### config.mk
export PLATFORM = asap7
export DESIGN_NAME = pipeline_hazard_ctrl
export DESIGN_NICKNAME = d
export VERILOG_FILES = /design/src/rtl/hazard_pkg.sv /design/src/rtl/fwd_select.sv /design/src/rtl/pipeline_hazard_ctrl.sv
export SDC_FILE = /design/constraint.sdc
export NUM_CORES = 1
export LEC_CHECK = 0
export ABC_AREA = 1
export BUFFER_PORTS_ARGS = -buffer_cell BUFx4_ASAP7_75t_R
export CAP_MARGIN = 20
export CORE_UTILIZATION = 57
export CORNER = TC
export CTS_CLUSTER_DIAMETER = 5
export DETAILED_ROUTE_END_ITERATION = 7
export GPL_ROUTABILITY_DRIVEN = 0
export PLACE_DENSITY = 0.82
export SYNTH_ARGS = -nofsm -noshare
export SYNTH_HDL_FRONTEND = slang
export SYNTH_SLANG_ARGS = --single-unit
export TNS_END_PERCENT = 100
### constraint.sdc
# times in ps, capacitances in fF
create_clock -name clk -period 440 [get_ports clk]
set_clock_uncertainty 5 [all_clocks]
set_input_delay 88 -clock clk [delete_from_list [all_inputs] [get_ports clk]]
set_output_delay 88 -clock clk [all_outputs]
set_load 1 [all_outputs]
### src/rtl/hazard_pkg.sv
// Shared definitions for the pipeline hazard controller: forwarding encodings,
// controller states and a saturating increment helper.
package hazard_pkg;

  localparam logic [1:0] FWD_RF  = 2'b00;
  localparam logic [1:0] FWD_MEM = 2'b10;
  localparam logic [1:0] FWD_WB  = 2'b01;

  typedef enum logic [1:0] {
    S_RUN,
    S_LU_STALL,
    S_MEM_WAIT,
    S_FLUSH
  } state_e;

  // Increment v, holding at the all-ones value of a w-bit counter (w <= 64).
  function automatic logic [63:0] sat_inc(input logic [63:0] v, input int unsigned w);
    logic [63:0] max_v;
    max_v = (w >= 64) ? '1 : ((64'd1 << w) - 64'd1);
    return (v >= max_v) ? v : v + 64'd1;
  endfunction

endpackage

### src/rtl/fwd_select.sv
// Operand forwarding select for one ALU operand; the MEM-stage result beats
// the WB-stage result, and x0 is never forwarded.
module fwd_select
  import hazard_pkg::*;
#(
  parameter int unsigned REG_AW = 5
) (
  input  logic [REG_AW-1:0] rs,
  input  logic [REG_AW-1:0] rd_mem,
  input  logic              reg_write_mem,
  input  logic [REG_AW-1:0] rd_wb,
  input  logic              reg_write_wb,
  output logic [1:0]        fwd
);

  always_comb begin
    fwd = FWD_RF;
    if (reg_write_mem && (rd_mem != '0) && (rd_mem == rs)) begin
      fwd = FWD_MEM;
    end else if (reg_write_wb && (rd_wb != '0) && (rd_wb == rs)) begin
      fwd = FWD_WB;
    end
  end

endmodule

### src/rtl/pipeline_hazard_ctrl.sv
// Hazard and forwarding controller for the 5-stage pipeline: freeze on a busy
// data memory, flush on taken branches, one-cycle load-use stall, plus counters.
module pipeline_hazard_ctrl
  import hazard_pkg::*;
#(
  parameter int unsigned REG_AW       = 5,
  parameter int unsigned BRANCH_STAGE = 3,
  parameter int unsigned MAX_WAIT     = 16,
  parameter int unsigned CNT_W        = 32
) (
  input  logic              clk,
  input  logic              reset,
  input  logic [REG_AW-1:0] rs1_id,
  input  logic [REG_AW-1:0] rs2_id,
  input  logic              uses_rs1_id,
  input  logic              uses_rs2_id,
  input  logic [REG_AW-1:0] rd_ex,
  input  logic              mem_read_ex,
  input  logic [REG_AW-1:0] rs1_ex,
  input  logic [REG_AW-1:0] rs2_ex,
  input  logic [REG_AW-1:0] rd_mem,
  input  logic              reg_write_mem,
  input  logic [REG_AW-1:0] rd_wb,
  input  logic              reg_write_wb,
  input  logic              branch_taken,
  input  logic              dmem_busy,
  output logic              pc_write,
  output logic              ifid_write,
  output logic              idex_write,
  output logic              exmem_write,
  output logic              idex_bubble,
  output logic              ifid_flush,
  output logic              idex_flush,
  output logic              exmem_flush,
  output logic              memwb_bubble,
  output logic [1:0]        forward_a,
  output logic [1:0]        forward_b,
  output logic              mem_timeout,
  output logic [CNT_W-1:0]  stall_cycles,
  output logic [CNT_W-1:0]  flush_events
);

  localparam int unsigned WAIT_W = $clog2(MAX_WAIT + 1);

  state_e            state_q, state_d;
  logic [WAIT_W-1:0] wait_q;
  logic [1:0]        fwd_a_raw, fwd_b_raw;
  logic              lu;

  fwd_select #(.REG_AW(REG_AW)) u_fwd_a (
    .rs            (rs1_ex),
    .rd_mem        (rd_mem),
    .reg_write_mem (reg_write_mem),
    .rd_wb         (rd_wb),
    .reg_write_wb  (reg_write_wb),
    .fwd           (fwd_a_raw)
  );

  fwd_select #(.REG_AW(REG_AW)) u_fwd_b (
    .rs            (rs2_ex),
    .rd_mem        (rd_mem),
    .reg_write_mem (reg_write_mem),
    .rd_wb         (rd_wb),
    .reg_write_wb  (reg_write_wb),
    .fwd           (fwd_b_raw)
  );

  assign forward_a = reset ? FWD_RF : fwd_a_raw;
  assign forward_b = reset ? FWD_RF : fwd_b_raw;

  assign lu = mem_read_ex && (rd_ex != '0) &&
              ((uses_rs1_id && (rs1_id == rd_ex)) || (uses_rs2_id && (rs2_id == rd_ex)));

  // NOTE: every output gets a default before the priority chain so no path
  // leaves a signal unassigned, which would otherwise infer a latch.
  always_comb begin
    pc_write     = 1'b1;
    ifid_write   = 1'b1;
    idex_write   = 1'b1;
    exmem_write  = 1'b1;
    idex_bubble  = 1'b0;
    ifid_flush   = 1'b0;
    idex_flush   = 1'b0;
    exmem_flush  = 1'b0;
    memwb_bubble = 1'b0;
    state_d      = S_RUN;
    if (!reset) begin
      if (dmem_busy) begin
        // Freeze wins over a branch; the branch stays held and re-asserts later.
        pc_write     = 1'b0;
        ifid_write   = 1'b0;
        idex_write   = 1'b0;
        exmem_write  = 1'b0;
        memwb_bubble = 1'b1;
        state_d      = S_MEM_WAIT;
      end else if (branch_taken) begin
        ifid_flush  = 1'b1;
        idex_flush  = 1'b1;
        exmem_flush = (BRANCH_STAGE == 3);
        state_d     = S_FLUSH;
      end else if (lu) begin
        pc_write    = 1'b0;
        ifid_write  = 1'b0;
        idex_bubble = 1'b1;
        state_d     = S_LU_STALL;
      end
    end
  end

  // NOTE: sequential state uses non-blocking assignments so every register
  // samples the pre-edge values regardless of statement order.
  always_ff @(posedge clk) begin
    if (reset) begin
      state_q      <= S_RUN;
      wait_q       <= '0;
      mem_timeout  <= 1'b0;
      stall_cycles <= '0;
      flush_events <= '0;
    end else begin
      state_q <= state_d;
      if (dmem_busy) begin
        if (wait_q != WAIT_W'(MAX_WAIT)) wait_q <= wait_q + 1'b1;
        if (wait_q >= WAIT_W'(MAX_WAIT - 1)) mem_timeout <= 1'b1;
      end else begin
        wait_q <= '0;
      end
      if (state_d == S_MEM_WAIT || state_d == S_LU_STALL) begin
        stall_cycles <= CNT_W'(sat_inc(64'(stall_cycles), CNT_W));
      end
      if (state_d == S_FLUSH) begin
        flush_events <= CNT_W'(sat_inc(64'(flush_events), CNT_W));
      end
    end
  end

  // A load-use stall lasts exactly one cycle; a repeat means the stimulus is wrong.
  lu_stall_once: assert property (@(posedge clk) disable iff (reset)
    !(state_q == S_LU_STALL && lu));

endmodule

### asap7_excerpts/config.mk
# Some lines of asap7/config.mk
# The design's config.mk overrides what is set with ?=.
export DONT_USE_CELLS          = *x1p*_ASAP7* *xp*_ASAP7*
export DONT_USE_CELLS          += SDF* ICG*
export IO_PLACER_H             ?= M4
export IO_PLACER_V             ?= M5
export MIN_ROUTING_LAYER       ?= M2
export MIN_CLK_ROUTING_LAYER   ?= M4
export MAX_ROUTING_LAYER       ?= M7
### asap7_excerpts/tech.lef
# Some lines of asap7/lef/asap7_tech_1x_201209.lef
LAYER M2
  TYPE ROUTING ;
  DIRECTION HORIZONTAL ;
  WIDTH 0.018 ;
  PITCH 0.045 0.036 ;
END M2
LAYER M3
  TYPE ROUTING ;
  DIRECTION VERTICAL ;
  PITCH 0.036 ;
  WIDTH 0.018 ;
END M3
LAYER M4
  TYPE ROUTING ;
  DIRECTION HORIZONTAL ;
  PITCH 0.048 ;
  WIDTH 0.024 ;
END M4
LAYER M5
  TYPE ROUTING ;
  DIRECTION VERTICAL ;
  PITCH 0.048 ;
  WIDTH 0.024 ;
END M5
LAYER M6
  TYPE ROUTING ;
  DIRECTION HORIZONTAL ;
  PITCH 0.064 ;
  WIDTH 0.032 ;
END M6
LAYER M7
  TYPE ROUTING ;
  DIRECTION VERTICAL ;
  PITCH 0.064 ;
  WIDTH 0.032 ;
  TYPE ROUTING ;
  DIRECTION VERTICAL ;
END M7
# Some lines of asap7/lef/asap7sc7p5t_28_R_1x_220121a.lef
SITE asap7sc7p5t
  CLASS CORE ;
  SIZE 0.054 BY 0.270 ;
END asap7sc7p5t
### asap7_excerpts/setRC.tcl
# Some lines of asap7/setRC.tcl
# Resistance in kohm and capacitance in fF, per um of wire. Final timing uses extracted values instead.
set_layer_rc -layer M2 -resistance 4.62311E-02 -capacitance 1.84542E-01
set_layer_rc -layer M3 -resistance 3.63251E-02 -capacitance 1.53955E-01
set_layer_rc -layer M4 -resistance 2.03083E-02 -capacitance 1.89434E-01
set_layer_rc -layer M5 -resistance 1.93005E-02 -capacitance 1.71593E-01
set_layer_rc -layer M6 -resistance 1.18619E-02 -capacitance 1.76146E-01
set_layer_rc -layer M7 -resistance 1.25311E-02 -capacitance 1.47030E-01
set_wire_rc -signal -resistance 3.23151E-02 -capacitance 1.73323E-01
set_wire_rc -clock -resistance 5.13971E-02 -capacitance 1.44549E-01
### asap7_excerpts/cells.lib
/* Excerpt of the cell library that the flow read, with its values unchanged. Cells: for some kinds
   of gate, the type with the most total area after synthesis (run 1). It also covers part of the
   worst setup path after layout (run 1). Delay tables are given for some arcs of that path, cut to
   the rows and columns near its slews and loads. Units and nominal conditions, the same in each
   file, are given once. Everything else is left out. */
/* asap7/lib/NLDM/asap7sc7p5t_AO_RVT_TT_nldm_211120.lib.gz */
library (asap7sc7p5t_AO_RVT_TT_nldm_211120) {
  delay_model : table_lookup;
  capacitive_load_unit (1,ff);
  leakage_power_unit : "1pW";
  time_unit : "1ps";
  voltage_unit : "1V";
  nom_temperature : 25;
  nom_voltage : 0.7;
  operating_conditions (PVT_0P7V_25C) {
    process : 1;
    temperature : 25;
    voltage : 0.7;
  }
  lu_table_template (delay_template_7x7_x1) {
    variable_1 : input_net_transition;
    variable_2 : total_output_net_capacitance;
  }
  cell (AOI21x1_ASAP7_75t_R) {
    area : 0.11664;
    leakage_power () {
      value : 126.959;
    }
    pin (Y) {
      direction : output;
      function : "(!A1 * !B) + (!A2 * !B)";
      max_capacitance : 23.04;
      timing () {
        related_pin : "A1";
        timing_sense : negative_unate;
        timing_type : combinational;
        cell_fall (delay_template_7x7_x1) {
          index_1 ("10, 20, 40");
          index_2 ("0.72, 1.44, 2.88");
          values ( \
            "9.59464, 11.6793, 15.8575", \
            "12.3065, 14.8763, 19.2206", \
            "15.9235, 19.3821, 25.0564" \
          );
        }
      }
    }
    pin (A1) {
      direction : input;
      capacitance : 1.11252;
    }
    pin (A2) {
      direction : input;
      capacitance : 0.963289;
    }
    pin (B) {
      direction : input;
      capacitance : 1.13437;
    }
  }
}
/* asap7/lib/NLDM/asap7sc7p5t_INVBUF_RVT_TT_nldm_220122.lib.gz */
library (asap7sc7p5t_INVBUF_RVT_TT_nldm_211120) {
  lu_table_template (delay_template_7x7_x1) {
    variable_1 : input_net_transition;
    variable_2 : total_output_net_capacitance;
  }
  cell (BUFx3_ASAP7_75t_R) {
    area : 0.08748;
    pin (Y) {
      direction : output;
      function : "A";
      max_capacitance : 92.16;
      timing () {
        related_pin : "A";
        timing_sense : positive_unate;
        timing_type : combinational;
        cell_fall (delay_template_7x7_x1) {
          index_1 ("20, 40, 80");
          index_2 ("5.76, 11.52");
          values ( \
            "27.9728, 34.4761", \
            "34.4179, 41.1153", \
            "43.3931, 50.3196" \
          );
        }
      }
    }
    pin (A) {
      direction : input;
      capacitance : 0.62959;
    }
  }
}
/* asap7/lib/NLDM/asap7sc7p5t_SEQ_RVT_TT_nldm_220123.lib */
library (asap7sc7p5t_SEQ_RVT_TT_nldm_220123) {
  lu_table_template (delay_template_7x7) {
    variable_1 : input_net_transition;
    variable_2 : total_output_net_capacitance;
  }
  cell (DFFHQNx1_ASAP7_75t_R) {
    area : 0.2916;
    leakage_power () {
      value : 229.737;
    }
    pin (QN) {
      direction : output;
      function : "IQN";
      max_capacitance : 46.08;
      timing () {
        related_pin : "CLK";
        timing_sense : non_unate;
        timing_type : rising_edge;
        cell_rise (delay_template_7x7) {
          index_1 ("10, 20, 40");
          index_2 ("2.88, 5.76");
          values ( \
            "61.4278, 74.7336", \
            "64.6866, 77.9935", \
            "70.0953, 83.3979" \
          );
        }
      }
    }
    pin (CLK) {
      direction : input;
      capacitance : 0.474736;
    }
    pin (D) {
      direction : input;
      capacitance : 0.558822;
    }
    ff (IQN,IQNN) {
      clocked_on : "CLK";
      next_state : "!D";
    }
  }
}
/* asap7/lib/NLDM/asap7sc7p5t_SIMPLE_RVT_TT_nldm_211120.lib.gz */
library (asap7sc7p5t_SIMPLE_RVT_TT_nldm_211120) {
  lu_table_template (delay_template_7x7_x1) {
    variable_1 : input_net_transition;
    variable_2 : total_output_net_capacitance;
  }
  cell (NAND2x2_ASAP7_75t_R) {
    area : 0.1458;
    pin (Y) {
      direction : output;
      function : "(!A) + (!B)";
      max_capacitance : 92.16;
      timing () {
        related_pin : "B";
        timing_sense : negative_unate;
        timing_type : combinational;
        cell_rise (delay_template_7x7_x1) {
          index_1 ("20, 40, 80");
          index_2 ("1.44, 2.88, 5.76");
          values ( \
            "13.4508, 16.9193, 22.8014", \
            "17.9853, 22.6464, 30.0821", \
            "24.4276, 30.8978, 40.9095" \
          );
        }
      }
    }
    pin (A) {
      direction : input;
      capacitance : 1.92205;
    }
    pin (B) {
      direction : input;
      capacitance : 2.03952;
    }
  }
  cell (NOR2x2_ASAP7_75t_R) {
    area : 0.1458;
    pin (Y) {
      direction : output;
      function : "(!A * !B)";
      max_capacitance : 92.16;
      timing () {
        related_pin : "A";
        timing_sense : negative_unate;
        timing_type : combinational;
        cell_fall (delay_template_7x7_x1) {
          index_1 ("20, 40, 80");
          index_2 ("2.88, 5.76, 11.52");
          values ( \
            "16.426, 21.2654, 30.7164", \
            "21.9103, 27.9938, 37.7915", \
            "29.2631, 37.7358, 50.7992" \
          );
        }
      }
    }
    pin (A) {
      direction : input;
      capacitance : 1.93079;
    }
    pin (B) {
      direction : input;
      capacitance : 2.05083;
    }
  }
  cell (XOR2x2_ASAP7_75t_R) {
    area : 0.16038;
    leakage_power () {
      value : 239.295;
    }
    pin (Y) {
      direction : output;
      function : "(A * !B) + (!A * B)";
      max_capacitance : 92.16;
    }
    pin (A) {
      direction : input;
      capacitance : 0.920837;
    }
    pin (B) {
      direction : input;
      capacitance : 0.972031;
    }
  }
}
Yosys cells after proc, flatten, opt, wreduce, memory -nomap -nowiden
Cells that the tools add are included.
{"block": "classes", "add_sub_neg": 3, "magnitude_cmp": 3, "n_eq_ne": 10, "n_mux": 25, "bitwise_logic": 3, "reduce_logical": 19}
{"op": "32-bit by 1-bit adder with 32-bit output (second input constant)", "count": 2}
{"op": "32-bit >= comparator (second input constant)", "count": 2}
{"op": "5-bit equality test", "count": 6}
{"op": "1-bit 2-to-1 mux", "count": 18}
{"op": "5-bit nonzero test", "count": 3}
{"op": "2-bit 2-to-1 mux", "count": 7}
{"op": "1-bit logical AND", "count": 10}
{"op": "2-bit AND reduction", "count": 3}
{"op": "5-bit by 1-bit adder with 5-bit output (second input constant)", "count": 1}
{"op": "5-bit by 4-bit >= comparator with 1-bit output (second input constant)", "count": 1}
{"op": "5-bit inequality test (second input constant)", "count": 1}
{"op": "2-bit equality test (second input constant)", "count": 2}
{"op": "1-bit inverter", "count": 3}
{"op": "2-bit by 1-bit equality test with 1-bit output (second input constant)", "count": 1}
{"op": "1-bit logical OR", "count": 2}
{"op": "2-bit OR reduction", "count": 1}
{"block": "totals", "reg_bits": 70, "input_bits": 44, "out_inout_bits": 78, "elab_cells": 67}

Logic depth before layout (Yosys ltp)
Gate-level depths: netlist (run 1).
{"block": "depth", "ltp_word": 11, "mapped_depth": 11, "depth_no_buf": 9}

By module
Synthesis (run 1) repeated with hierarchy kept, for this count alone.
{"block": "hier_totals", "hier_cells": 633, "area_unflattened_um2": 74.883}
{"module": "pipeline_hazard_ctrl", "n_inst": 1, "cells_each": 577, "area_each_um2": 67.418, "seq_area_each_um2": 20.412}
{"module": "fwd_select", "n_inst": 2, "cells_each": 28, "area_each_um2": 3.732, "seq_area_each_um2": 0.000}

Worst setup path after synthesis (run 1)
Ideal clock, no wire load.
{"block": "synth_timing", "kind": "in2out", "start": "input reset", "end": "output pc_write", "arrival_ps": 318.5, "t_required_ps": 347.0, "slack_ps": 28.5, "stages": 9, "n_path_buf": 5, "cell_sequence": "BUFx3 INVx1 BUFx3 AND4x1 OA21x2 AOI21x1 BUFx3 BUFx2 BUFx2"}
{"block": "synth_via", "elab_chain_cells": 1}
{"item": "start: declaration", "line_no": "pipeline_hazard_ctrl.sv:12", "rtl": "input logic reset,"}
{"item": "1-bit 2-to-1 mux"}
{"item": "end: declaration", "line_no": "pipeline_hazard_ctrl.sv:27", "rtl": "output logic pc_write,"}
Every way passes these cells.

Worst setup path after layout (run 1)
{"block": "layout_timing", "start": "register stall_cycles[0]", "end": "register stall_cycles[15]"}
{"block": "layout_via", "elab_chain_cells": 3, "elab_cells_between_ends": 4, "classes_between": "add/sub (1); order compare (1); bitwise (1); reduce/logical (1)"}
{"item": "start: declaration", "line_no": "pipeline_hazard_ctrl.sv:39", "rtl": "output logic [CNT_W-1:0] stall_cycles,"}
{"item": "start signal: assignment", "line_no": "pipeline_hazard_ctrl.sv:128", "rtl": "stall_cycles <= CNT_W'(sat_inc(64'(stall_cycles), CNT_W));"}
{"item": "32-bit >= comparator", "line_no": "hazard_pkg.sv:20", "rtl": "return (v >= max_v) ? v : v + 64'd1;"}
{"item": "1-bit inverter (no source line)"}
{"item": "2-bit AND reduction (no source line)"}
Parallel ways exist; a longest one is shown, timed or not.
A chain may end at the register's enable or synchronous reset.

Cells and area after synthesis (run 1), for the excerpt's cell types
{"lib_cell": "DFFHQNx1", "count": 70, "area_um2": 20.412}
{"lib_cell": "XOR2x2", "count": 62, "area_um2": 9.944}
{"lib_cell": "AOI21x1", "count": 69, "area_um2": 8.048}
{"lib_cell": "BUFx3", "count": 10, "area_um2": 0.875}
{"lib_cell": "NOR2x2", "count": 3, "area_um2": 0.437}
{"lib_cell": "NAND2x2", "count": 1, "area_um2": 0.146}
{"lib_cell": "types not in the excerpt (24)", "count": 431, "area_um2": 38.229}
{"lib_cell": "all cells", "count": 646, "area_um2": 78.090}

Cell delays on the worst setup path of the routed design (run 1)
With extracted wires. A load is pins plus wire; the timer also models wire resistance, so a delay can differ from the table's value at that load.
{"block": "layout_path_start", "kind": "reg2reg", "launch_clock_arrival_ps": 62.6}
{"lib_cell": "DFFHQNx1", "pins": "CLK -> QN", "edges": "rise -> rise", "input_wire_delay_ps": 0.0, "input_transition_ps": 21.6, "fanout": 4, "output_load_fF": 3.78, "arc_delay_ps": 69.1, "t_out_ps": 131.7}
{"lib_cell": "NOR2x1", "pins": "A -> Y", "edges": "rise -> fall", "input_wire_delay_ps": 0.4, "input_transition_ps": 45.8, "fanout": 3, "output_load_fF": 3.81, "arc_delay_ps": 32.7, "t_out_ps": 164.8}
{"lib_cell": "NAND2x2", "pins": "B -> Y", "edges": "fall -> rise", "input_wire_delay_ps": 0.3, "input_transition_ps": 37.9, "fanout": 5, "output_load_fF": 5.73, "arc_delay_ps": 29.1, "t_out_ps": 194.1}
{"lib_cell": "NOR2x2", "pins": "A -> Y", "edges": "rise -> fall", "input_wire_delay_ps": 0.3, "input_transition_ps": 34.7, "fanout": 5, "output_load_fF": 6.01, "arc_delay_ps": 26.3, "t_out_ps": 220.7}
{"lib_cell": "NAND3x2", "pins": "A -> Y", "edges": "fall -> rise", "input_wire_delay_ps": 1.1, "input_transition_ps": 31.9, "fanout": 2, "output_load_fF": 2.90, "arc_delay_ps": 21.9, "t_out_ps": 243.8}
{"lib_cell": "NOR2x2", "pins": "B -> Y", "edges": "rise -> fall", "input_wire_delay_ps": 0.2, "input_transition_ps": 26.3, "fanout": 6, "output_load_fF": 5.87, "arc_delay_ps": 21.9, "t_out_ps": 265.9}
{"lib_cell": "NAND3x1", "pins": "A -> Y", "edges": "fall -> rise", "input_wire_delay_ps": 0.4, "input_transition_ps": 35.7, "fanout": 2, "output_load_fF": 2.11, "arc_delay_ps": 25.9, "t_out_ps": 292.2}
{"lib_cell": "NOR2x1", "pins": "B -> Y", "edges": "rise -> fall", "input_wire_delay_ps": 0.2, "input_transition_ps": 31.5, "fanout": 9, "output_load_fF": 9.75, "arc_delay_ps": 45.4, "t_out_ps": 337.8}
{"lib_cell": "BUFx3", "pins": "A -> Y", "edges": "fall -> fall", "input_wire_delay_ps": 2.1, "input_transition_ps": 76.8, "fanout": 9, "output_load_fF": 9.70, "arc_delay_ps": 47.0, "t_out_ps": 386.9}
{"lib_cell": "OAI21x1", "pins": "A2 -> Y", "edges": "fall -> rise", "input_wire_delay_ps": 0.4, "input_transition_ps": 29.6, "fanout": 1, "output_load_fF": 1.15, "arc_delay_ps": 17.9, "t_out_ps": 405.2}
{"lib_cell": "AOI21x1", "pins": "A1 -> Y", "edges": "rise -> fall", "input_wire_delay_ps": 0.1, "input_transition_ps": 27.3, "fanout": 1, "output_load_fF": 0.73, "arc_delay_ps": 13.7, "t_out_ps": 418.9}
{"block": "layout_path_end", "arrival_ps": 419.0, "t_required_ps": 490.4, "slack_ps": 71.3}

==> results.py, run 1 <==
metrics = {
    "run_status": {
        "status": "complete, no violations",
    },
    "yosys": {
        "synth.area.top_cells": "DFFHQNx1 (26%), XOR2x2 (13%), AOI21x1 (10%)",
        "synth_comb_area_leader": "simple AND/OR/NAND/NOR gates",
        "yosysMostFrequentCell": "INVx1",
        "syn_nets": 690,
        "synthAdderAreaFrac_pct": 0,
        "syn_avg_cell_area_sq_um": 0.1209,
        "synthFlopType": "DFFHQNx1",
        "synthXorXnorAreaFrac_pct": 14.38,
        "synth_top_area_share_pct": 26.14,
        "synthArstFlopShare_pct": 0,
        "netlist_top_cells_count": "INVx1 (92), NAND2x1 (74), NOR2x1 (74)",
        "yosys.area_share.simple_pct": 28.08,
        "ys_types": 30,
        "synth_compound_area_share_pct": 22.85,
        "ys_seq_area_share_pct": 26.14,
        "synth_cells": 646,
        "ys_warn_count": 1,
        "syn_area_sq_um": 78.09,
        "yosysTopAreaCell": "DFFHQNx1",
        "ys_ff_latch": 70,
    },
    "power": {
        "p_leak_nw": 91.05,
        "seqPwrFrac_pct": 50.8,
        "fin_total_pwr_w": 0.0003765,
        "ir_worst_vdd_v": 0.001766,
        "clockPowerShare_pct": 33.4,
        "swShare_pct": 25.64,
        "p_per_area_mw_per_mm2": 4026,
        "comb_power_share_pct": 15.8,
        "p_int_w": 0.0002799,
        "netSwitchingPower_w": 0.00009651,
    },
    "route": {
        "vias": 5698,
        "drt-initial-drc-count": 70,
        "drc": 0,
        "wl_m3_um": 749,
        "firstDrtPassIters": 3,
        "drt_wl_total_um": 1485,
        "wl_per_cell_um": 1.739,
        "m4_length_um": 136,
        "viasPerCell": 6.672,
        "antenna_left": 0,
        "drt-m2-wl_um": 547,
    },
    "critical_path": {
        "critPathBufInv": 1,
        "critical_path_arrival_ps": 419,
        "critical_path_class": "flop to flop",
        "critical_path_cell_count": 10,
        "worstPathMaxFanout": 9,
        "slowest_delay_ps": 69,
        "r2r_end": "stall_cycles[15]",
        "crit_required_ps": 490,
        "startpoint_type": "flop",
        "critPathTopFamily": "simple AND/OR/NAND/NOR gates",
        "path_cells": "NOR2x1 > NAND2x2 > NOR2x2 > NAND3x2 > NOR2x2 > NAND3x1 > NOR2x1 > BUFx3 > OAI21x1 > AOI21x1",
        "worstReg2RegStart": "stall_cycles[0]",
        "r2r_slack_ps": 71,
        "slowest_stage": "DFFHQNx1",
        "critPathCaptureType": "flop",
        "reg2reg_depth": 10,
    },
    "final_layout": {
        "n_fill_cell": 734,
        "syn_to_final_growth_pct": 19.74,
        "antenna_cells": 0,
        "fin_nets": 807,
        "drive_above_1_share_pct": 34.51,
    },
    "timing": {
        "tightest_slew_ps": 154.7,
        "holdWs_ps": 51.88,
        "setup-tns-final_ps": 0,
        "finalSetupViolCount": 0,
        "drv_slew": 0,
        "post-route-period-util_pct": 83.78,
        "fmax_ghz": 2.713,
        "max_slew_margin_pct": 51.66,
        "fin_crit_ps": 368.7,
        "rsz0062_at_grt": "no",
        "final-hold-violation-count": 0,
    },
    "global_routing": {
        "overflow": 0,
        "grt_pass1_vias": 5589,
        "grt_pass1_wl_um": 2496,
        "grt_usage_pct": 9.924,
        "grt_max_degree": 32,
    },
    "clock_network": {
        "cts_buffer_depth": 2,
        "clock_latency_ps": 63,
        "cts.clk_slew.worst_paths_ps": 22,
        "cts_setup_buffers": 0,
        "numCtsBuffers": 9,
        "clock_sinks": 70,
        "cts_root_buf": "BUFx4",
        "cts_tree": "done",
        "holdBufCountCts": 0,
        "htreeDepth": 3,
        "post_cts_resized": 0,
    },
    "floorplanning": {
        "core_area_sq_um": 135.4,
        "ioPinCount": 122,
        "initial_utilization_pct": 57.67,
        "die_h_um": 13.70,
        "die_w_um": 13.70,
        "rows": 43,
        "die_area_sq_um": 187.8,
    },
    "place": {
        "io_buffers": 121,
        "place_hpwl_um": 1184,
    },
    "worst_hold_path": {
        "hold_path.startpoint": "wait_q[1]",
        "hp-class": "flop to flop",
        "min_to": "wait_q[1]",
        "holdPathStages": 1,
    },
    "run": {
        "cap_violations": 0,
    },
}
layout by cell type (no fill, tap or decap), drive strengths merged:
cell type	instances
NAND3	8
BUF	150
NOR2	77
AND3	17
AO21	9
OR4	4
OAI22	2
OR5	1
AOI22	1
DFFHQN	70
OA211	2
XOR2	62
OR3	7
OAI21	61
OA21	12
AOI21	69
AND2	17
INV	98
AND4	7
NOR3	11
NAND2	75
XNOR2	8
metal layers:
metal  track usage (%)  share of wire (%)
M2               20.28                 37
M5               3.454                3.5
M4               4.017                9.2
M7                   0                  0
M6                   0                  0
M3               20.53                 50
worst max-delay path by stage:
| stage | slack, ps | endpoint | from |
|---|---|---|---|
| after floorplan | 29 | pc_write | reset |
| after global placement | 83 | ifid_write | rd_ex[2] |
| after detailed placement | 77 | stall_cycles[14] | stall_cycles[0] |
| after CTS | 72 | stall_cycles[14] | stall_cycles[0] |
| after global routing | 53 | stall_cycles[14] | stall_cycles[0] |
| final | 71 | stall_cycles[15] | stall_cycles[0] |
metrics by stage:
stage / worst slack [ps] / instances / util [%] / instance area (sq um)
finish: 71.35 / 854 / 69.05 / 93.50
global route: 52.57 / 854 / 69.05 / 93.50
floorplan: 28.52 / 646 / - / 78.09
global placement: 82.95 / 838 / 67.86 / 91.90
CTS: 72.16 / 854 / 69.05 / 93.50
detailed placement: 77.32 / 838 / 67.86 / 91.90
registers in the layout, summed over array words and instances (netlist names):
register	flops
flush_events	32
mem_timeout	1
stall_cycles	32
wait_q	5
cell families after synthesis:
| kind of cell | after synthesis |
|---|---|
| compound gates | 156 |
| xor+xnor | 70 |
| buf+inv | 126 |
| flops | 70 |
| simple gates | 224 |
layout make-up:
class	count	area [sq um]	share of cell area (%)
multi-input combinational	450	51.00	54.55
sequential	70	20.41	21.83
timing repair buffer	134	13.60	14.55
inverter	98	4.374	4.678
tap	86	2.508	2.682
clock buffer	16	1.604	1.715
power groups by stage:
stage / clock network [W] / logic [W] / registers (W)
finish: 0.000126 / 0.0000595 / 0.000191
global route: 0.000133 / 0.0000619 / 0.000191
CTS: 0.000127 / 0.0000597 / 0.000191
detailed placement: 0 / 0.0000596 / 0.000199
global placement: 0 / 0.0000590 / 0.000199
floorplan: 0 / 0.0000397 / 0.000199
Power figures use the tool's default switching activity.
==> run 2: changes to the inputs <==
- ABC_AREA: 1 -> 0
- CORE_UTILIZATION: 57 -> 49
- PLACE_DENSITY: 0.82 -> 0.78
- clock period: 440 -> 305 ps (I/O delays scaled with it)
==> results.py, run 2 <==
metrics = {
    "run_status": {
        "status": "finished with violations",
        "failed_checks": "negative setup slack",
    },
    "route": {
        "vias": 5033,
        "drc": 0,
        "viasPerCell": 6.562,
        "firstDrtPassIters": 4,
        "drt-initial-drc-count": 103,
        "wl_per_cell_um": 1.791,
        "drt_wl_total_um": 1374,
        "antenna_left": 0,
    },
    "floorplanning": {
        "die_area_sq_um": 166.7,
        "core_area_sq_um": 117.2,
        "die_h_um": 12.91,
        "die_w_um": 12.91,
        "rows": 40,
        "initial_utilization_pct": 49.78,
        "ioPinCount": 122,
    },
    "yosys": {
        "synthArstFlopShare_pct": 0,
        "syn_avg_cell_area_sq_um": 0.1252,
        "yosysTopAreaCell": "DFFHQNx1",
        "ys_seq_area_share_pct": 34.98,
        "yosysMostFrequentCell": "INVx1",
        "synth.area.top_cells": "DFFHQNx1 (35%), XNOR2x2 (8.5%), OR3x1 (5.7%)",
        "netlist_top_cells_count": "INVx1 (73), DFFHQNx1 (70), OR3x1 (38)",
        "syn_nets": 510,
        "synthFlopType": "DFFHQNx1",
        "synth_top_area_share_pct": 34.98,
        "synth_cells": 466,
        "ys_warn_count": 1,
        "ys_types": 31,
        "ys_ff_latch": 70,
        "syn_area_sq_um": 58.35,
    },
    "timing": {
        "finalSetupViolCount": 30,
        "post-route-period-util_pct": 107.8,
        "tightest_slew_ps": 85.73,
        "layout_setup_ws_ps": -23.71,
        "drv_slew": 0,
        "fmax_ghz": 3.042,
        "holdWs_ps": 19.08,
        "final-hold-violation-count": 0,
        "fin_crit_ps": 328.7,
        "max_slew_margin_pct": 73.21,
        "rsz0062_at_grt": "yes",
    },
    "place": {
        "place_hpwl_um": 1052,
        "placed_area_sq_um": 79.65,
        "io_buffers": 121,
    },
    "global_routing": {
        "grt_pass1_wl_um": 2209,
        "grt_pass1_vias": 4947,
        "overflow": 0,
        "grt_max_degree": 34,
        "grt_usage_pct": 10.01,
    },
    "clock_network": {
        "cts_root_buf": "BUFx4",
        "htreeDepth": 3,
        "clock_sinks": 70,
        "cts_buffer_depth": 2,
        "clock_latency_ps": 63,
        "numCtsBuffers": 9,
        "cts.clk_slew.worst_paths_ps": 23,
        "cts_tree": "done",
        "holdBufCountCts": 0,
    },
    "final_layout": {
        "final_area_sq_um": 84.14,
        "syn_to_final_growth_pct": 44.20,
        "n_fill_cell": 619,
        "final_common_cell": "BUFx4",
        "drive_above_1_share_pct": 49.34,
        "layout_common_cells": "BUFx4 (128), BUFx3 (96), INVx1 (72)",
        "top_regs": "flush_events x32, stall_cycles x32, wait_q x5",
        "fin_nets": 726,
        "antenna_cells": 0,
    },
    "critical_path": {
        "startpoint_type": "flop",
        "critPathCaptureType": "flop",
        "critPathTopFamily": "simple AND/OR/NAND/NOR gates",
        "worstPathMaxFanout": 5,
        "crit_required_ps": 351,
        "critical_path_arrival_ps": 374,
        "slowest_delay_ps": 58,
        "critical_path_class": "flop to flop",
        "crit_path_frequent_cell": "OR5x1",
        "critPathBufInv": 1,
        "path_cells": "OR5x1 > OR5x1 > OR3x2 > NAND3x2 > BUFx3 > OR5x1 > AND3x1",
        "slowest_stage": "DFFHQNx1",
    },
    "power": {
        "p_leak_nw": 95.96,
        "p_per_area_mw_per_mm2": 6778,
        "ir_worst_vdd_v": 0.004217,
    },
    "run": {
        "cap_violations": 0,
    },
    "worst_hold_path": {
        "hp-class": "input pin to flop",
    },
}
## run 2: cell count changes after synthesis, sizes merged, moves of 23 or more
cell	before	now
INV	98	73
NOR2	77	17
XNOR2	8	31
OR3	7	39
NAND2	75	23
AOI21	69	6
OAI21	61	24
XOR2	62	11
## run 2: cells by family after synthesis
| kind of cell | after synthesis | synth area share [%] |
|---|---|---|
| xor+xnor | 42 | 11.54 |
| buf+inv | 96 | 8.421 |
| compound gates | 70 | 14.27 |
| flops | 70 | 34.98 |
| simple gates | 188 | 30.78 |
## run 2: timing repair
| action | 4_1_cts | 5_1_grt |
|---|---|---|
| endpoints found under the setup margin | 34 | 41 |
| cloned | 2 | 2 |
| setup buffers | 14 | 2 |
| resized for setup | 11 | 7 |
| hold endpoints to repair | 0 | 0 |
| pin swaps | 20 | 15 |
## run 2: worst paths after layout
check	start	to	slack (ps)	cells past startpoint
hold reg to reg	flush_events[31]	flush_events[31]	53	1
setup / recovery	stall_cycles[20]	stall_cycles[22]	-24	7
hold / removal	dmem_busy	wait_q[1]	19	2
setup reg to reg	stall_cycles[20]	stall_cycles[22]	-24	7
## run 2: through the flow
stage / power (W) / TNS, ps / utilization, % / setup slack, ps / cells
after detailed placement: 0.0003573 / -645.2 / 67.95 / -35.92 / 733
after global routing: 0.0005837 / -568.1 / 71.78 / -29.25 / 767
after global placement: 0.0003565 / -578.3 / 67.95 / -34.17 / 733
after CTS: 0.0005698 / -487.6 / 71.18 / -24.05 / 765
after floorplan: 0.0003286 / -1082 / - / -50.81 / 466
final: 0.0005703 / -387.5 / 71.78 / -23.71 / 767
## run 2: power breakdown
part	internal (W)	total (W)	switching [W]	leakage, nW
logic	0.0000478	0.0000796	0.0000317	78.0
clock network	0.000116	0.000218	0.000102	2.65
registers	0.000272	0.000273	0.00000102	15.3
total	0.000435	0.000570	0.000135	96.0
## run 2: layer usage
metal / global-route usage, % / vias to the layer above / wire, um
M2: 21.59 / 2657 / 516
M5: 2.634 / 0 / 43
M3: 20.62 / 289 / 676
M6: 0 / 0 / 0
M4: 3.944 / 55 / 137
M1: - / 2032 / -
M7: 0 / - / 0
## run 2: worst register-to-register path: stages, from the launching register on
cell and delay, ps:
DFFHQNx1 58, OR5x1 56, OR5x1 42, OR3x2 46, NAND3x2 33, BUFx3 27, OR5x1 26, AND3x1 25
## run 2: final cells by class
type,instances,area (sq um),share of cell area [%]
repair buffers,226,22.09,26.25
well taps,80,2.333,2.772
clock inverters,3,0.2479,0.2946
multi-input cells,302,34.06,40.48
inverters,73,3.208,3.812
flip-flops and latches,70,20.41,24.26
clock buffers,13,1.793,2.131
==> run 3: changes to the inputs <==
- CORE_ASPECT_RATIO: default -> 1.4
==> results.py, run 3 (same netlist as run 2, synthesis figures left out) <==
metrics = {
    "route": {
        "vias": 5017,
        "drt-m2-wl_um": 435,
        "drc": 0,
        "antenna_left": 0,
        "wl_m3_um": 788,
        "viasPerCell": 6.335,
        "firstDrtPassIters": 4,
        "wl_per_cell_um": 1.789,
        "drt-initial-drc-count": 90,
        "drt_wl_total_um": 1417,
        "m4_length_um": 97,
    },
    "clock_network": {
        "cts_buffer_depth": 2,
        "cts.clk_slew.worst_paths_ps": 22,
        "clock_sinks": 70,
        "holdBufCountCts": 0,
        "cts_root_buf": "BUFx4",
        "clock_latency_ps": 63,
        "cts_tree": "done",
        "htreeDepth": 3,
        "numCtsBuffers": 9,
    },
    "floorplanning": {
        "rows": 47,
        "core_area_sq_um": 116.5,
        "die_area_sq_um": 167.3,
        "die_h_um": 14.91,
        "die_w_um": 11.22,
        "ioPinCount": 122,
        "initial_utilization_pct": 50.09,
    },
    "critical_path": {
        "r2r_slack_ps": -21,
        "critPathCaptureType": "flop",
        "worstReg2RegStart": "stall_cycles[1]",
        "critical_path_class": "flop to flop",
        "startpoint_type": "flop",
        "crit_required_ps": 358,
        "worstPathMaxFanout": 8,
        "critical_path_arrival_ps": 379,
        "crit_start": "stall_cycles[1]",
    },
    "place": {
        "io_buffers": 121,
        "dp_slack_ps": -26.62,
        "dpl.cell_count": 761,
        "placed_area_sq_um": 81.46,
        "place_hpwl_um": 1138,
    },
    "final_layout": {
        "n_fill_cell": 582,
        "layout_common_cells": "BUFx4 (126), BUFx3 (103), INVx1 (72)",
        "antenna_cells": 0,
        "drive_above_1_share_pct": 50.29,
        "final_common_cell": "BUFx4",
        "fin_nets": 737,
        "final_area_sq_um": 85.83,
        "syn_to_final_growth_pct": 47.10,
        "final_cells": 792,
        "top_regs": "flush_events x32, stall_cycles x32, wait_q x5",
    },
    "global_routing": {
        "grt_pass1_vias": 5089,
        "grt_usage_pct": 10.28,
        "grt_pass1_wl_um": 2237,
        "overflow": 0,
        "grt_max_degree": 51,
    },
    "timing": {
        "holdWs_ps": 24.27,
        "fmax_ghz": 3.071,
        "drv_slew": 0,
        "layout_setup_ws_ps": -20.63,
        "post-route-period-util_pct": 106.8,
        "max_slew_margin_pct": 62.76,
        "tightest_slew_ps": 119.2,
        "fin_crit_ps": 325.6,
        "final-hold-violation-count": 0,
        "finalSetupViolCount": 29,
        "rsz0062_at_grt": "yes",
    },
    "power": {
        "p_per_area_mw_per_mm2": 6356,
        "p_leak_nw": 99.09,
        "ir_worst_vdd_v": 0.002707,
    },
    "run_status": {
        "failed_checks": "negative setup slack",
        "status": "finished with violations",
    },
    "run": {
        "cap_violations": 0,
    },
    "worst_hold_path": {
        "hold_path.startpoint": "reset",
        "hp-class": "input pin to flop",
    },
}
run 3: critical path, stage by stage (launching register included):
cell      delay (ps)
DFFHQNx1          57
OR4x1             43
OR4x2             50
OR3x1             42
NAND3x1           28
BUFx6f            27
BUFx12f           20
OAI21x1            9
OA211x2           35
run 3: power by group:
part           switching (W)  total (W)  internal, W  leakage (nW)
combinational      0.0000320  0.0000820    0.0000500          81.7
sequential        0.00000102   0.000273     0.000272          15.3
clock              0.0000956   0.000191    0.0000952          2.11
total               0.000129   0.000546     0.000417          99.1
run 3: layout make-up:
cell class / instances / area, sq um / share of cell area (%)
repair buffers: 239 / 23.84 / 27.77
inverters: 73 / 3.222 / 3.754
multi-input cells: 300 / 33.88 / 39.48
flip-flops and latches: 70 / 20.41 / 23.78
clock buffers: 14 / 1.589 / 1.852
clock inverters: 2 / 0.1458 / 0.1699
well taps: 94 / 2.741 / 3.193
run 3: final timing paths:
path | endpoint | cells after the start
max | stall_cycles[6] | 8
min | flush_events[31] | 3
max reg2reg | stall_cycles[6] | 8
min reg2reg | flush_events[31] | 1
run 3: timing repair:
item | 4_1_cts | 5_1_grt
gates resized for setup | 14 | 15
endpoints found under the hold margin | 0 | 0
endpoints found under the setup margin | 36 | 45
setup buffers | 9 | 5
pin swaps | 18 | 17
gates cloned | 2 | 0
run 3: metal layers:
metal	up-vias	GRT usage (%)	part of all wire (%)
M6	0	0	0
M1	2049	-	-
M3	277	23.51	56
M5	0	5.214	6.8
M2	2596	18.24	31
M4	95	2.413	6.8
M7	-	0	0
run 3: stage by stage:
stage | utilization, % | TNS, ps | power [W]
detailed placement | 69.92 | -598.4 | 0.0003597
global placement | 69.92 | -513.0 | 0.0003586
finish | 73.68 | -352.2 | 0.0005455
global route | 73.68 | -581.0 | 0.0005579
floorplan | - | -1082 | 0.0003286
CTS | 72.83 | -330.7 | 0.0005444
